### src/rtl/universal_shift_reg_pkg.sv
// Shared types for the universal shift register: command opcodes and FSM states.
// No logic; types and a small opcode classifier only.
// Imported by the interface, the step sub-module and the top.
package usr_pkg;

    localparam int OP_W = 3;

    typedef enum logic [OP_W-1:0] {
        OP_HOLD = 3'd0,
        OP_LOAD = 3'd1,
        OP_SHL  = 3'd2,
        OP_SHR  = 3'd3,
        OP_ASR  = 3'd4,
        OP_ROL  = 3'd5,
        OP_ROR  = 3'd6,
        OP_RSVD = 3'd7
    } op_e;

    typedef enum logic [1:0] {
        ST_IDLE  = 2'd0,
        ST_SHIFT = 2'd1,
        ST_DONE  = 2'd2
    } state_e;

    // True for the opcodes that move bits (and therefore honour op_amt).
    function automatic logic is_shift(input op_e op);
        return (op == OP_SHL) || (op == OP_SHR) || (op == OP_ASR) ||
               (op == OP_ROL) || (op == OP_ROR);
    endfunction

endpackage

### src/rtl/universal_shift_reg_if.sv
// Command/response bundle of the universal shift register.
// Latency: n/a (wires only).
// Backpressure: op_valid/op_ready handshake; requester holds op_valid until op_ready.
// Ports: master = command requester, slave = shift register.
interface universal_shift_reg_if
    import usr_pkg::*;
#(
    parameter int WIDTH = 8
);
    localparam int AW = $clog2(WIDTH) + 1;

    logic             op_valid;
    logic             op_ready;
    op_e              op_code;
    logic [AW-1:0]    op_amt;
    logic [WIDTH-1:0] load_data;
    logic             serial_in;
    logic [WIDTH-1:0] data_out;
    logic             serial_out;
    logic             busy;
    logic             done;

    modport master (
        output op_valid, op_code, op_amt, load_data, serial_in,
        input  op_ready, data_out, serial_out, busy, done
    );

    modport slave (
        input  op_valid, op_code, op_amt, load_data, serial_in,
        output op_ready, data_out, serial_out, busy, done
    );

endinterface

### src/rtl/universal_shift_reg_step.sv
// One-bit shift/rotate step of the universal shift register.
// Latency: combinational.
// Backpressure: none.
// Ports: d (current value), op, serial_in (fill bit) -> d_next, bit_out (bit leaving).
module usr_step
    import usr_pkg::*;
#(
    parameter int WIDTH = 8
) (
    input  logic [WIDTH-1:0] d,
    input  op_e              op,
    input  logic             serial_in,
    output logic [WIDTH-1:0] d_next,
    output logic             bit_out
);

    always_comb begin
        d_next  = d;
        bit_out = 1'b0;
        case (op)
            OP_SHL: begin
                d_next  = {d[WIDTH-2:0], serial_in};
                bit_out = d[WIDTH-1];
            end
            OP_SHR: begin
                d_next  = {serial_in, d[WIDTH-1:1]};
                bit_out = d[0];
            end
            OP_ASR: begin
                d_next  = {d[WIDTH-1], d[WIDTH-1:1]};
                bit_out = d[0];
            end
            OP_ROL: begin
                d_next  = {d[WIDTH-2:0], d[WIDTH-1]};
                bit_out = d[WIDTH-1];
            end
            OP_ROR: begin
                d_next  = {d[0], d[WIDTH-1:1]};
                bit_out = d[0];
            end
            default: begin
                d_next  = d;
                bit_out = 1'b0;
            end
        endcase
    end

endmodule

### src/rtl/universal_shift_reg.sv
// Universal shift register: parallel load, logical/arithmetic shift, rotate by N.
// Latency: done 1 cycle after accept, or N+1 for an N-bit shift (1 with USR_BARREL_EN).
// Backpressure: op_ready only in IDLE; commands are ignored while SHIFT/DONE.
// Ports: clk, rst_n (async active-low), bus (universal_shift_reg_if.slave).
// Build option USR_BARREL_EN: perform whole shifts in one cycle on the accept edge.
module universal_shift_reg
    import usr_pkg::*;
#(
    parameter int               WIDTH     = 8,
    parameter logic [WIDTH-1:0] RESET_VAL = '0
) (
    input  logic                  clk,
    input  logic                  rst_n,
    universal_shift_reg_if.slave  bus
);

    localparam int            AW      = $clog2(WIDTH) + 1;
    localparam logic [AW-1:0] AMT_MAX = AW'(WIDTH);

    state_e           state_q, state_d;
    logic [WIDTH-1:0] data_q,  data_d;
    logic             sout_q,  sout_d;
    logic [AW-1:0]    amt_clamp;

    // Distances beyond the register width behave as a full-width shift.
    assign amt_clamp = (bus.op_amt > AMT_MAX) ? AMT_MAX : bus.op_amt;

`ifdef USR_BARREL_EN
    localparam logic [WIDTH-1:0] ONES = '1;

    logic [WIDTH-1:0] barrel_data;
    logic             barrel_bit;

    // Whole N-bit shift in one go. Only used when amt_clamp is 1..WIDTH.
    // barrel_bit is the bit the N-th sequential step would have emitted.
    always_comb begin
        int               sh;
        logic [WIDTH-1:0] out_vec;
        sh          = int'(amt_clamp);
        barrel_data = data_q;
        out_vec     = '0;
        if (sh != 0) begin
            case (bus.op_code)
                OP_SHL: begin
                    barrel_data = (data_q << sh) | (bus.serial_in ? ~(ONES << sh) : '0);
                    out_vec     = data_q >> (WIDTH - sh);
                end
                OP_SHR: begin
                    barrel_data = (data_q >> sh) | (bus.serial_in ? ~(ONES >> sh) : '0);
                    out_vec     = data_q >> (sh - 1);
                end
                OP_ASR: begin
                    barrel_data = $unsigned($signed(data_q) >>> sh);
                    out_vec     = data_q >> (sh - 1);
                end
                OP_ROL: begin
                    barrel_data = (data_q << sh) | (data_q >> (WIDTH - sh));
                    out_vec     = data_q >> (WIDTH - sh);
                end
                OP_ROR: begin
                    barrel_data = (data_q >> sh) | (data_q << (WIDTH - sh));
                    out_vec     = data_q >> (sh - 1);
                end
                default: begin
                    barrel_data = data_q;
                    out_vec     = '0;
                end
            endcase
        end
        barrel_bit = out_vec[0];
    end
`else
    op_e              op_q,  op_d;
    logic [AW-1:0]    cnt_q, cnt_d;
    logic [WIDTH-1:0] step_data;
    logic             step_bit;

    // serial_in goes straight to the step so it is sampled on every step.
    usr_step #(
        .WIDTH (WIDTH)
    ) u_step (
        .d         (data_q),
        .op        (op_q),
        .serial_in (bus.serial_in),
        .d_next    (step_data),
        .bit_out   (step_bit)
    );
`endif

    always_comb begin
        state_d = state_q;
        data_d  = data_q;
        sout_d  = sout_q;
`ifndef USR_BARREL_EN
        op_d    = op_q;
        cnt_d   = cnt_q;
`endif
        case (state_q)
            ST_IDLE: begin
                if (bus.op_valid) begin
                    // Everything that is not a non-zero shift completes via DONE directly.
                    state_d = ST_DONE;
                    if (bus.op_code == OP_LOAD) begin
                        data_d = bus.load_data;
                    end else if (is_shift(bus.op_code) && (amt_clamp != '0)) begin
`ifdef USR_BARREL_EN
                        data_d = barrel_data;
                        sout_d = barrel_bit;
`else
                        state_d = ST_SHIFT;
                        op_d    = bus.op_code;
                        cnt_d   = amt_clamp;
`endif
                    end
                end
            end
            ST_SHIFT: begin
`ifdef USR_BARREL_EN
                state_d = ST_IDLE;
`else
                data_d = step_data;
                sout_d = step_bit;
                cnt_d  = cnt_q - AW'(1);
                if (cnt_q == AW'(1)) begin
                    state_d = ST_DONE;
                end
`endif
            end
            ST_DONE: begin
                state_d = ST_IDLE;
            end
            default: begin
                state_d = ST_IDLE;
            end
        endcase
    end

    always_ff @(posedge clk or negedge rst_n) begin
        if (!rst_n) begin
            state_q <= ST_IDLE;
            data_q  <= RESET_VAL;
            sout_q  <= 1'b0;
`ifndef USR_BARREL_EN
            op_q    <= OP_HOLD;
            cnt_q   <= '0;
`endif
        end else begin
            state_q <= state_d;
            data_q  <= data_d;
            sout_q  <= sout_d;
`ifndef USR_BARREL_EN
            op_q    <= op_d;
            cnt_q   <= cnt_d;
`endif
        end
    end

    assign bus.op_ready   = (state_q == ST_IDLE);
    assign bus.busy       = (state_q == ST_SHIFT);
    assign bus.done       = (state_q == ST_DONE);
    assign bus.data_out   = data_q;
    assign bus.serial_out = sout_q;

endmodule

### src/flat_wrapper.sv
// flat-port wrapper written by rule: the top's interface ports become plain ports
module universal_shift_reg_flat import usr_pkg::*;
#(
    parameter int               WIDTH     = 8,
    parameter logic [WIDTH-1:0] RESET_VAL = '0
)
  (clk, rst_n, bus_op_valid, bus_op_code, bus_op_amt, bus_load_data, bus_serial_in, bus_op_ready, bus_data_out, bus_serial_out, bus_busy, bus_done);
  universal_shift_reg_if #(.WIDTH(WIDTH)) bus_i ();
  input  logic clk;
  input  logic rst_n;
  input wire logic [$bits(bus_i.op_valid)-1:0] bus_op_valid;
  input wire logic [$bits(bus_i.op_code)-1:0] bus_op_code;
  input wire logic [$bits(bus_i.op_amt)-1:0] bus_op_amt;
  input wire logic [$bits(bus_i.load_data)-1:0] bus_load_data;
  input wire logic [$bits(bus_i.serial_in)-1:0] bus_serial_in;
  output wire logic [$bits(bus_i.op_ready)-1:0] bus_op_ready;
  output wire logic [$bits(bus_i.data_out)-1:0] bus_data_out;
  output wire logic [$bits(bus_i.serial_out)-1:0] bus_serial_out;
  output wire logic [$bits(bus_i.busy)-1:0] bus_busy;
  output wire logic [$bits(bus_i.done)-1:0] bus_done;
  assign bus_i.op_valid = bus_op_valid;
  assign bus_i.op_code = bus_op_code;
  assign bus_i.op_amt = bus_op_amt;
  assign bus_i.load_data = bus_load_data;
  assign bus_i.serial_in = bus_serial_in;
  assign bus_op_ready = bus_i.op_ready;
  assign bus_data_out = bus_i.data_out;
  assign bus_serial_out = bus_i.serial_out;
  assign bus_busy = bus_i.busy;
  assign bus_done = bus_i.done;
  universal_shift_reg #(.WIDTH(WIDTH), .RESET_VAL(RESET_VAL)) u_core (.clk(clk), .rst_n(rst_n), .bus(bus_i));
endmodule
### config.mk
export PLATFORM = ihp-sg13g2
export DESIGN_NAME = universal_shift_reg_flat
export DESIGN_NICKNAME = d
export VERILOG_FILES = /design/src/rtl/universal_shift_reg_pkg.sv /design/src/rtl/universal_shift_reg_if.sv /design/src/rtl/universal_shift_reg_step.sv /design/src/rtl/universal_shift_reg.sv /design/src/flat_wrapper.sv
export SDC_FILE = /design/constraint.sdc
export NUM_CORES = 1
export LEC_CHECK = 0
export BUFFER_PORTS_ARGS = -buffer_cell sg13g2_buf_2
export CAP_MARGIN = 15
export CORE_MARGIN = 24
export CORE_UTILIZATION = 55
export CTS_CLUSTER_DIAMETER = 50
export DETAILED_ROUTE_END_ITERATION = 10
export GPL_ROUTABILITY_DRIVEN = 0
export PLACE_DENSITY = 0.93
export SETUP_SLACK_MARGIN = 0.05
export SYNTH_ARGS = -nofsm -noshare
export SYNTH_HDL_FRONTEND = slang
export SYNTH_SLANG_ARGS = --single-unit
### constraint.sdc
create_clock -name clk -period 1.6 [get_ports clk]
set_clock_uncertainty 0.05 [all_clocks]
set_input_delay 0.32 -clock clk [delete_from_list [all_inputs] [get_ports clk]]
set_output_delay 0.32 -clock clk [all_outputs]
set_load 0.01 [all_outputs]
# Word level (Yosys, flattened, before mapping)
# Index checks and enable logic that the tools add are counted.
# word_totals
register_bits,18
latch_bits,0
mem_bits_rw,0
mem_bits_ro,0
inputBits,19
out_inout_bits,12
word_cells,61
memories,0
# op_classes
addsub,1
n_mul,0
div,0
magnitude_cmp,1
eq_ne,22
shifts,0
n_mux,15
n_bitwise,1
reduce_logical,15
# ops
operator,count
$pmux W8 S5,1
$eq A3 B3 Y1 const B,6
$mux W4,4
$mux W8,2
$pmux W8 S2,1
$eq A3 B2 Y1 const B,4
$reduce_and A4 Y1,3
$mux W2,4
$pmux W4 S2,1
$ne A2 B1 Y1 const B,3
$ne A2 B2 Y1 const B,3
$ne A6 B1 Y1 const B,1
$ne A5 B1 Y1 const B,1
$reduce_and A5 Y1,1
$eq A4 B1 Y1 const B,1
$gt A4 B4 Y1 const B,1
$logic_or A1 B1 Y1,4
$pmux W2 S2,1
$reduce_bool A4 Y1,1
$sub A4 B1 Y4 const B,1
$eq A3 B1 Y1 const B,1
$reduce_or A3 Y1,1
$eq A2 B1 Y1 const B,1
$eq A2 B2 Y1 const B,1
other kinds (7),7

# Depth between registers and ports, before layout
# Gate-level depths: netlist of the first run.
# logic_depth
depth_word,10
ltp_mapped,7
depth_no_buf,6

# By module
# A second synthesis of the first run with hierarchy kept.
# unflattened
cells_unflattened,163
area_unflattened_um2,2628.8
# modules_own_cells
module,n_inst,cells_per_inst,area_per_inst_um2,seq_area_each_um2
universal_shift_reg,1,91,1825.2,881.8
usr_step,1,72,803.6,0.0

# Least setup slack after synthesis of the first run
# No wires, ideal clock.
# synth_path
path_kind,in2reg
startpoint,input bus_op_code[1]
endpoint,register u_core.op_q[0]
setup_time_ps,122
arrival_time_ps,1026
t_required_ps,1428
slack_ps,402
cell_stages,4
n_path_buf,0
cell_sequence,or2_1 -> nand4_1 -> nor3_2 -> mux2_1
# synth_between
elab_chain_cells,7
elab_cells_between_ends,13
classes_between,eq/ne (6); bitwise (1); reduce/logical (6)
# synth_rtl
element,line,text
"start, declared",flat_wrapper.sv:12,input wire logic [$bits(bus_i.op_code)-1:0] bus_op_code;
$eq A3 B2 Y1,universal_shift_reg_pkg.sv:27,return (op == OP_SHL) || (op == OP_SHR) || (op == OP_ASR) ||
$logic_or A1 B1 Y1 (3 in a row),universal_shift_reg_pkg.sv:27,
$logic_or A1 B1 Y1,universal_shift_reg_pkg.sv:28,(op == OP_ROL) || (op == OP_ROR);
$logic_and A1 B1 Y1,universal_shift_reg.sv:105,end else if (is_shift(bus.op_code) && (amt_clamp != '0)) begin
$reduce_and A4 Y1 (no source line) (*),-,
"end signal, assigned",universal_shift_reg.sv:152,op_q <= op_d;
"end, declared",universal_shift_reg.sv:73,"op_e op_q, op_d;"
# Every way passes the cells marked *; elsewhere a longest branch is shown, timed or not.
# A chain may end at the register's enable or synchronous reset.

# Worst setup path in the final report of the first run
# layout_path
startpoint,register u_core.state_q[0]
endpoint,output bus_busy
# layout_between
elab_chain_cells,1
# layout_rtl
element,line,text
"start, declared",universal_shift_reg.sv:20,"state_e state_q, state_d;"
"start signal, assigned",universal_shift_reg.sv:148,state_q <= state_d;
$eq A2 B1 Y1,universal_shift_reg.sv:159,assign bus.busy = (state_q == ST_SHIFT);
"end, declared",flat_wrapper.sv:19,output wire logic [$bits(bus_i.busy)-1:0] bus_busy;
# Every way passes these cells.

==> results of run 1 <==
-- state kept, by name, indices dropped and copies added (netlist names) --
signal,count
u_core.op_q,3
u_core.bus.serial_out,1
u_core.bus.data_out,8
u_core.state_q,2
u_core.cnt_q,4
-- tightest hold or removal path: stages (launching register included) --
cell      delay (ps)
dfrbpq_1         190
nand2_1           30
o21ai_1           40
-- placed cells by master, fill, tap and decap left out, types with 2 or more instances in the layout --
cell type   n
dfrbpq_1   18
o21ai_1    21
inv_1       7
nor2_1     17
nand2_1    10
nor4_1      2
mux2_1     11
or2_1       2
a21oi_1     7
and2_1      2
a21o_1      4
buf_1      13
nor2b_1     7
a221oi_1    2
nand3_1     5
nand2b_1   11
nor3_1      6
buf_2      35
a22oi_1     4
-- cell families after synthesis --
kind of cell,after synthesis
mux,12
simple gates,69
compound gates,38
flops,18
xor+xnor,1
buf+inv,14
-- worst max path at each step --
stage                      startpoint                endpoint  depth (start not counted)
floorplan              bus_op_code[1]          u_core.op_q[0]                          4
global placement       bus_op_code[0]  u_core.bus.data_out[0]                          7
detailed placement     bus_op_code[0]  u_core.bus.data_out[0]                          7
CTS                 u_core.state_q[0]                bus_busy                          3
global route        u_core.state_q[0]         u_core.cnt_q[3]                          4
finish              u_core.state_q[0]                bus_busy                          3
-- power groups by stage --
stage               Combinational (W)  Clock, W  Sequential [W]
floorplan                    0.000852         0         0.00105
global placement              0.00106         0         0.00108
detailed placement            0.00111         0         0.00109
CTS                           0.00112  0.000174         0.00108
global route                  0.00124  0.000196         0.00111
finish                        0.00113  0.000172         0.00108
-- stage by stage --
step | total power, W | std cells
2_1_floorplan | 0.001900 | 152
3_3_place_gp | 0.002138 | 186
3_5_place_dp | 0.002205 | 186
4_1_cts | 0.002377 | 193
5_1_grt | 0.002552 | 193
6_report | 0.002382 | 193
-- metal layers --
metal	share of wire	global-route usage
Metal2	0.56	0.1569
Metal3	0.39	0.08326
Metal4	0.044	0
Metal5	0	0
-- area by class of cell --
cell class                      instances  area, um^2
Timing Repair Buffer                   43       366.5
Clock buffer                            5       45.36
Multi-Input combinational cell        120        1228
Inverter                                5       27.22
Fill cell                             219        1272
Sequential cell                        18       881.8
Clock inverter                          2       10.89
==> impl_metrics.ini, run 1 <==
[status]
status = finished, final reports clean

[timing]
hold_violations = 0
setup_viol = 0
drv_fanout = 0
layout_setup_ws_ps = 253.8
rsz0062_at_grt = false
period_share = 0.8414
drv_slew = 0
maxClockFrequency_mhz = 742.8
slew_headroom = 0.8381
finalCriticalPeriod_ps = 1346
hold_ws_ps = 238.9
finalSetupTns_ps = 0
worstMarginPinSlew_ps = 406.1

[routing]
wirelength_mm = 4.970
wl_metal2_mm = 2.803
metal4WireLength_um = 217
viasPerCell = 6.373
drt_drc_violations_left = 0
ant_nets = 0
drtIter0Drc = 142
routed-via-count = 1230
dr.pass1.iters = 4
metal3_length_mm = 1.949
post_drt_wl_per_cell_um = 25.75

[synth]
synth_compound_area_frac = 0.1693
yosysTopAreaCellShare = 0.3958
yosys.area.top_type = dfrbpq_1
yosysWarnings = 1
yosys-top-cells-count = o21ai_1 (21), dfrbpq_1 (18), nor2_1 (17)
ys_ff_latch = 18
avgSynthCellArea_um2 = 14.66
synth-simple-area-share = 0.2769
synthFlopType = dfrbpq_1
muxShareOfSynthArea = 0.09854
synth_nets = 171
syn_area_um2 = 2228
ys_types = 29
ys_seq_area_frac = 0.3958
synth_area_leaders = dfrbpq_1 (40%), mux2_1 (9.0%), o21ai_1 (8.6%)
synth_comb_area_leader = simple AND/OR/NAND/NOR gates
synth-xor-area-share = 0.006515
synth.most_common_cell = o21ai_1
syn_inst = 152

[place]
place_area_um2 = 2504
hpwl_mm = 4.008
pre_cts_ws_ps = 154.4
io_buffers = 30

[hold_path]
hp-start = u_core.bus.serial_out
holdPathEnd = u_core.bus.serial_out
hp-class = flop to flop
min_path_cells = 2

[global_routing]
grt_pass1_wl_mm = 7.920
overflow = 0
antenna_found_initial = 0
grt_max_degree = 9
grt_pass1_vias = 1215
gr-usage-all-layers = 0.05777

[pwr]
irDropWorstVdd_v = 0.01453
powerDensity_nw_per_um2 = 930.5
swShare = 0.3555
pwr-share-comb = 0.473
p_int_w = 0.001535
p_leak_nw = 87.92
seqPwrFrac = 0.455
p_clk_frac = 0.072
switchingPower_w = 0.0008468

[cts]
root_buffer = buf_2
cts_tree = built
cts_max_path_buffers = 2
path_clk_slew_ps = 60
cts_hold_buf = 0
ctsResizeCount = 0
clk-insertion-delay-late_ps = 200
numCtsBuffers = 5
cts_setup_buffers = 0
cts_sinks = 18
htreeDepth = 2

[setup_path]
crit_chain = nand2b_1 -> inv_1 -> buf_2
critical-path-slowest-cell = dfrbpq_1
crit_arrival_ps = 980
crit_family = buffers and inverters
critPathMaxFanout = 7
startpoint_type = flop
r2r_start = u_core.state_q[0]
regToRegSetupSlack_ps = 280
critPathBufInv = 2
critPathMaxStageDelay_ps = 260
cp-end-kind = output pin
reg2reg_depth = 4
cp.required_ps = 1230
path_class = flop to output pin
regToRegEndpoint = u_core.cnt_q[3]

[floorplan]
die_y_um = 111.6
die_area_um2 = 12460
tap_cells = 0
io_pins = 31
start_util = 0.5814
core_um2 = 3832
placementRows = 16
die_width_um = 111.6

[final_layout]
final_nets = 212
antenna_cells = 0
final_util = 0.6681
drive_gt1_frac = 0.2021
design_area_um2 = 2560
syn_to_final_growth_pct = 14.90

[flow_run]
cap_viol_max_count = 0
No activity file was read; power rests on OpenSTA's default activity.
==> run 2, diff against run 1 <==
==> constraint.sdc (replaced) <==
create_clock -name clk -period 1.4 [get_ports clk]
set_clock_uncertainty 0.05 [all_clocks]
set_input_delay 0.28 -clock clk [delete_from_list [all_inputs] [get_ports clk]]
set_output_delay 0.28 -clock clk [all_outputs]
set_load 0.01 [all_outputs]
==> impl_metrics.ini, run 2 (same netlist as run 1, synthesis figures left out) <==
[status]
status = finished, final reports clean

[final_layout]
final_common_cell = buf_2
final_nets = 214
final_cells = 195
largest_reg_flops = 8
antenna_cells = 0
syn_to_final_growth_pct = 16.53
drive_gt1_frac = 0.2103
fillers = 191
final_cell_mix = buf_2 (35), o21ai_1 (21), dfrbpq_1 (18), nor2_1 (17), buf_1 (14)
final_util = 0.6776
seq_area_um2 = 881.8
multiInputGateArea_um2 = 1234

[cts]
cts_sinks = 18
numCtsBuffers = 5
clk-insertion-delay-late_ps = 190
htreeDepth = 2
cts_max_path_buffers = 2
root_buffer = buf_2
path_clk_slew_ps = 60
cts_setup_buffers = 0
cts_tree = built

[timing]
drv_fanout = 0
setup_viol = 0
hold_violations = 0
period_share = 0.9023
finalCriticalPeriod_ps = 1263
maxClockFrequency_mhz = 791.6
worstMarginPinSlew_ps = 449.0
hold_ws_ps = 242.2
drv_slew = 0
slew_headroom = 0.8209
layout_setup_ws_ps = 136.8
finalSetupTns_ps = 0
rsz0062_at_grt = false

[routing]
drtIter0Drc = 145
post_drt_wl_per_cell_um = 25.30
viasPerCell = 6.303
wirelength_mm = 4.934
drt_drc_violations_left = 0
ant_nets = 0
routed-via-count = 1229
dr.pass1.iters = 4

[global_routing]
antenna_found_initial = 0
overflow = 0
gr-usage-all-layers = 0.05694
grt_pass1_vias = 1253
grt_pass1_wl_mm = 7.848
grt_max_degree = 9

[pwr]
p_int_w = 0.001792
irDropWorstVdd_v = 0.01438
p_clk_frac = 0.069
switchingPower_w = 0.0009573
seqPwrFrac = 0.451
swShare = 0.3482
p_leak_nw = 92.83
pwr-share-comb = 0.480
powerDensity_nw_per_um2 = 1059

[hold_path]
hp-class = flop to flop
min_path_cells = 2

[setup_path]
critPathMaxStageDelay_ps = 220
regToRegSetupSlack_ps = 170
path_class = flop to output pin
cp-end-kind = output pin
critical-path-slowest-cell = dfrbpq_1
crit_family = buffers and inverters
path_depth = 4
critPathBufInv = 3
reg2reg_depth = 4
crit_chain = nand2b_2 -> buf_1 -> inv_1 -> buf_2
cp.required_ps = 1070
critPathMaxFanout = 5
startpoint_type = flop
crit_arrival_ps = 930

[place]
pre_cts_ws_ps = 57.92
io_buffers = 30
dp.cells = 188
hpwl_mm = 3.984

[floorplan]
die_area_um2 = 12460
core_um2 = 3832
start_util = 0.5814
die_y_um = 111.6
io_pins = 31
placementRows = 16
die_width_um = 111.6
tap_cells = 0

[flow_run]
cap_viol_max_count = 0
## run 2: changes by cell type in the layout (fill, tap and decap cells not counted), sizes merged
cell and delta:
buf +2
## run 2: per-stage QoR
step	total power (W)	area [um^2]
final	0.002749	2596
after global routing	0.002936	2596
after CTS	0.002746	2591
after detailed placement	0.002561	2535
after global placement	0.002485	2535
after floorplan	0.002172	2228
## run 2: final timing paths
path                                       startpoint                    end
worst max-delay path                u_core.state_q[1]               bus_busy
worst min-delay path            u_core.bus.serial_out  u_core.bus.serial_out
worst max register to register      u_core.state_q[1]        u_core.cnt_q[3]
worst min register to register  u_core.bus.serial_out  u_core.bus.serial_out
max in group asynchronous                       rst_n  u_core.bus.serial_out
min in group asynchronous                       rst_n        u_core.cnt_q[1]
## run 2: what timing repair did
action / in CTS / in global routing
gates resized for setup: 0 / 1
hold buffers: 0 / 0
setup endpoints to repair: 0 / 1
## run 2: per-layer routing
layer	global-route usage	wire length, um	share of wire	up-vias
Metal5	0	19	0.0039	-
Metal2	0.1623	2689	0.54	531
Metal3	0.07540	1889	0.38	66
Metal1	-	-	-	629
Metal4	0.001151	336	0.068	3
## run 2: power groups by stage
stage	Sequential [W]	Combinational (W)	Clock [W]
detailed placement	0.00125	0.00131	0
floorplan	0.00120	0.000974	0
CTS	0.00124	0.00132	0.000192
finish	0.00124	0.00132	0.000189
global route	0.00127	0.00145	0.000215
global placement	0.00123	0.00125	0
## run 2: cell type report
| type | instances | share of cell area |
|---|---|---|
| Clock buffer | 5 | 0.01747 |
| Timing Repair Buffer | 45 | 0.1530 |
| Multi-Input combinational cell | 120 | 0.4752 |
| Inverter | 5 | 0.01048 |
| Clock inverter | 2 | 0.004193 |
| Sequential cell | 18 | 0.3396 |
## run 2: worst reg2reg max path: stages (launching register included)
cell,delay [ps]
dfrbpq_1,220
nand2b_2,160
nor4_1,380
xnor2_1,140
a221oi_1,160
==> run 3, diff against run 2 <==
--- a/config.mk
+++ b/config.mk
@@ -12,8 +12,9 @@
 export CTS_CLUSTER_DIAMETER = 50
 export DETAILED_ROUTE_END_ITERATION = 10
 export GPL_ROUTABILITY_DRIVEN = 0
-export PLACE_DENSITY = 0.93
+export PLACE_DENSITY = 0.91
 export SETUP_SLACK_MARGIN = 0.05
 export SYNTH_ARGS = -nofsm -noshare
 export SYNTH_HDL_FRONTEND = slang
+export SYNTH_HIERARCHICAL = 1
 export SYNTH_SLANG_ARGS = --single-unit
==> impl_metrics.ini, run 3 <==
[status]
status = finished, final reports clean

[cts]
clk-insertion-delay-late_ps = 200
numCtsBuffers = 5
cts_setup_buffers = 0
path_clk_slew_ps = 60
root_buffer = buf_2
ctsResizeCount = 0
htreeDepth = 2
cts_max_path_buffers = 2
cts_sinks = 18
cts_hold_buf = 0
cts_tree = built

[timing]
rsz0062_at_grt = false
period_share = 0.8806
slew_headroom = 0.8718
maxClockFrequency_mhz = 811.1
drv_fanout = 0
worstMarginPinSlew_ps = 321.5
hold_violations = 0
drv_slew = 0
finalSetupTns_ps = 0
setup_viol = 0
finalCriticalPeriod_ps = 1233
hold_ws_ps = 219.0

[flow_run]
cap_viol_max_count = 0

[synth]
synth.most_common_cell = mux2_1
ys_seq_area_frac = 0.3354
syn_area_um2 = 2629
yosys.area.top_type = dfrbpq_1
ys_types = 32
yosysWarnings = 5
synth_nets = 182
yosysTopAreaCellShare = 0.3354
synth_area_leaders = dfrbpq_1 (34%), mux2_1 (19%), nand3_1 (4.8%)
avgSynthCellArea_um2 = 16.13
synthFlopType = dfrbpq_1
syn_inst = 163
ys_ff_latch = 18
yosys-top-cells-count = mux2_1 (28), dfrbpq_1 (18), nand3_1 (14)

[place]
hpwl_mm = 4.285
dp.cells = 196
io_buffers = 30

[routing]
wirelength_mm = 5.394
viasPerCell = 6.729
drt_drc_violations_left = 0
wl_metal2_mm = 2.818
dr.pass1.iters = 4
top_layer = Metal4
post_drt_wl_per_cell_um = 26.57
metal4WireLength_um = 231
ant_nets = 0
metal3_length_mm = 2.343
drtIter0Drc = 189
routed-via-count = 1366

[floorplan]
core_um2 = 4442
die_width_um = 117.1
io_pins = 31
die_y_um = 117.1
placementRows = 17
die_area_um2 = 13720
start_util = 0.5919
tap_cells = 0

[final_layout]
syn_to_final_growth_pct = 9.455
final_cells = 203
drive_gt1_frac = 0.2118
seq_area_um2 = 881.8
final_nets = 222
multiInputGateArea_um2 = 1530
final_cell_mix = buf_2 (37), mux2_1 (28), dfrbpq_1 (18), nand3_1 (14), buf_1 (12)
antenna_cells = 0
fillers = 232
largest_reg_flops = 8
final_common_cell = buf_2

[hold_path]
hp-class = input port to async pin

[setup_path]
critPathMaxFanout = 8
path_class = flop to flop
startpoint_type = flop
regToRegEndpoint = u_core/bus.data_out[6]
crit_arrival_ps = 1260
r2r_start = u_core/op_q[1]
reg2reg_depth = 7
cp-end-kind = flop
cp.required_ps = 1430
regToRegSetupSlack_ps = 170

[global_routing]
antenna_found_initial = 0
grt_pass1_wl_mm = 8.913
grt_max_degree = 9
overflow = 0
gr-usage-all-layers = 0.05643
grt_pass1_vias = 1358

[pwr]
p_leak_nw = 113.6
powerDensity_nw_per_um2 = 1074
irDropWorstVdd_v = 0.01770
## run 3: final cells by class
type / count / area share
Timing Repair Buffer: 44 / 0.1311
Clock inverter: 2 / 0.003783
Multi-Input combinational cell: 128 / 0.5315
Clock buffer: 5 / 0.01576
Inverter: 6 / 0.01135
Sequential cell: 18 / 0.3064
## run 3: worst max-delay path by stage
stage	start	to	slack [ps]
after global placement	bus_op_code[2]	u_core/bus.data_out[4]	220
after detailed placement	bus_op_code[2]	u_core/bus.data_out[5]	180
after global routing	u_core/op_q[1]	u_core/bus.data_out[6]	60
final	u_core/op_q[1]	u_core/bus.data_out[6]	170
after floorplan	u_core/op_q[0]	u_core/bus.data_out[7]	280
after CTS	u_core/op_q[1]	u_core/bus.data_out[6]	180
## run 3: worst max-delay path: stages (launching register included)
cell and delay, ps:
dfrbpq_1 260, buf_1 180, nor2b_1 150, o21ai_1 90
nand3_1 50, nand3_1 80, mux2_1 130, mux2_1 120
## run 3: cells by family after synthesis
group,synth area share
buf+inv,0.08282
compound gates,0.1014
mux,0.1933
flops,0.3354
xor+xnor,0.005522
simple gates,0.2816
## run 3: per-stage QoR
| step | utilization | cell area [um^2] | setup slack (ps) | total power [W] |
|---|---|---|---|---|
| 2_1_floorplan | - | 2629 | 282.2 | 0.002598 |
| 3_3_place_gp | 0.6352 | 2821 | 223.3 | 0.002808 |
| 3_5_place_dp | 0.6352 | 2821 | 183.0 | 0.002902 |
| 4_1_cts | 0.6479 | 2878 | 179.3 | 0.003094 |
| 5_1_grt | 0.6479 | 2878 | 62.52 | 0.003322 |
| 6_report | 0.6479 | 2878 | 167.2 | 0.003091 |
## run 3: power by group
part / internal, W / switching, W
logic: 0.000866 / 0.000723
registers: 0.00106 / 0.000251
clock network: 0.0000753 / 0.000120
total: 0.00200 / 0.00109
## run 3: routing by layer
metal	global-route usage	vias to the layer above
Metal4	0	0
Metal3	0.08443	57
Metal5	0	-
Metal1	-	687
Metal2	0.1489	622
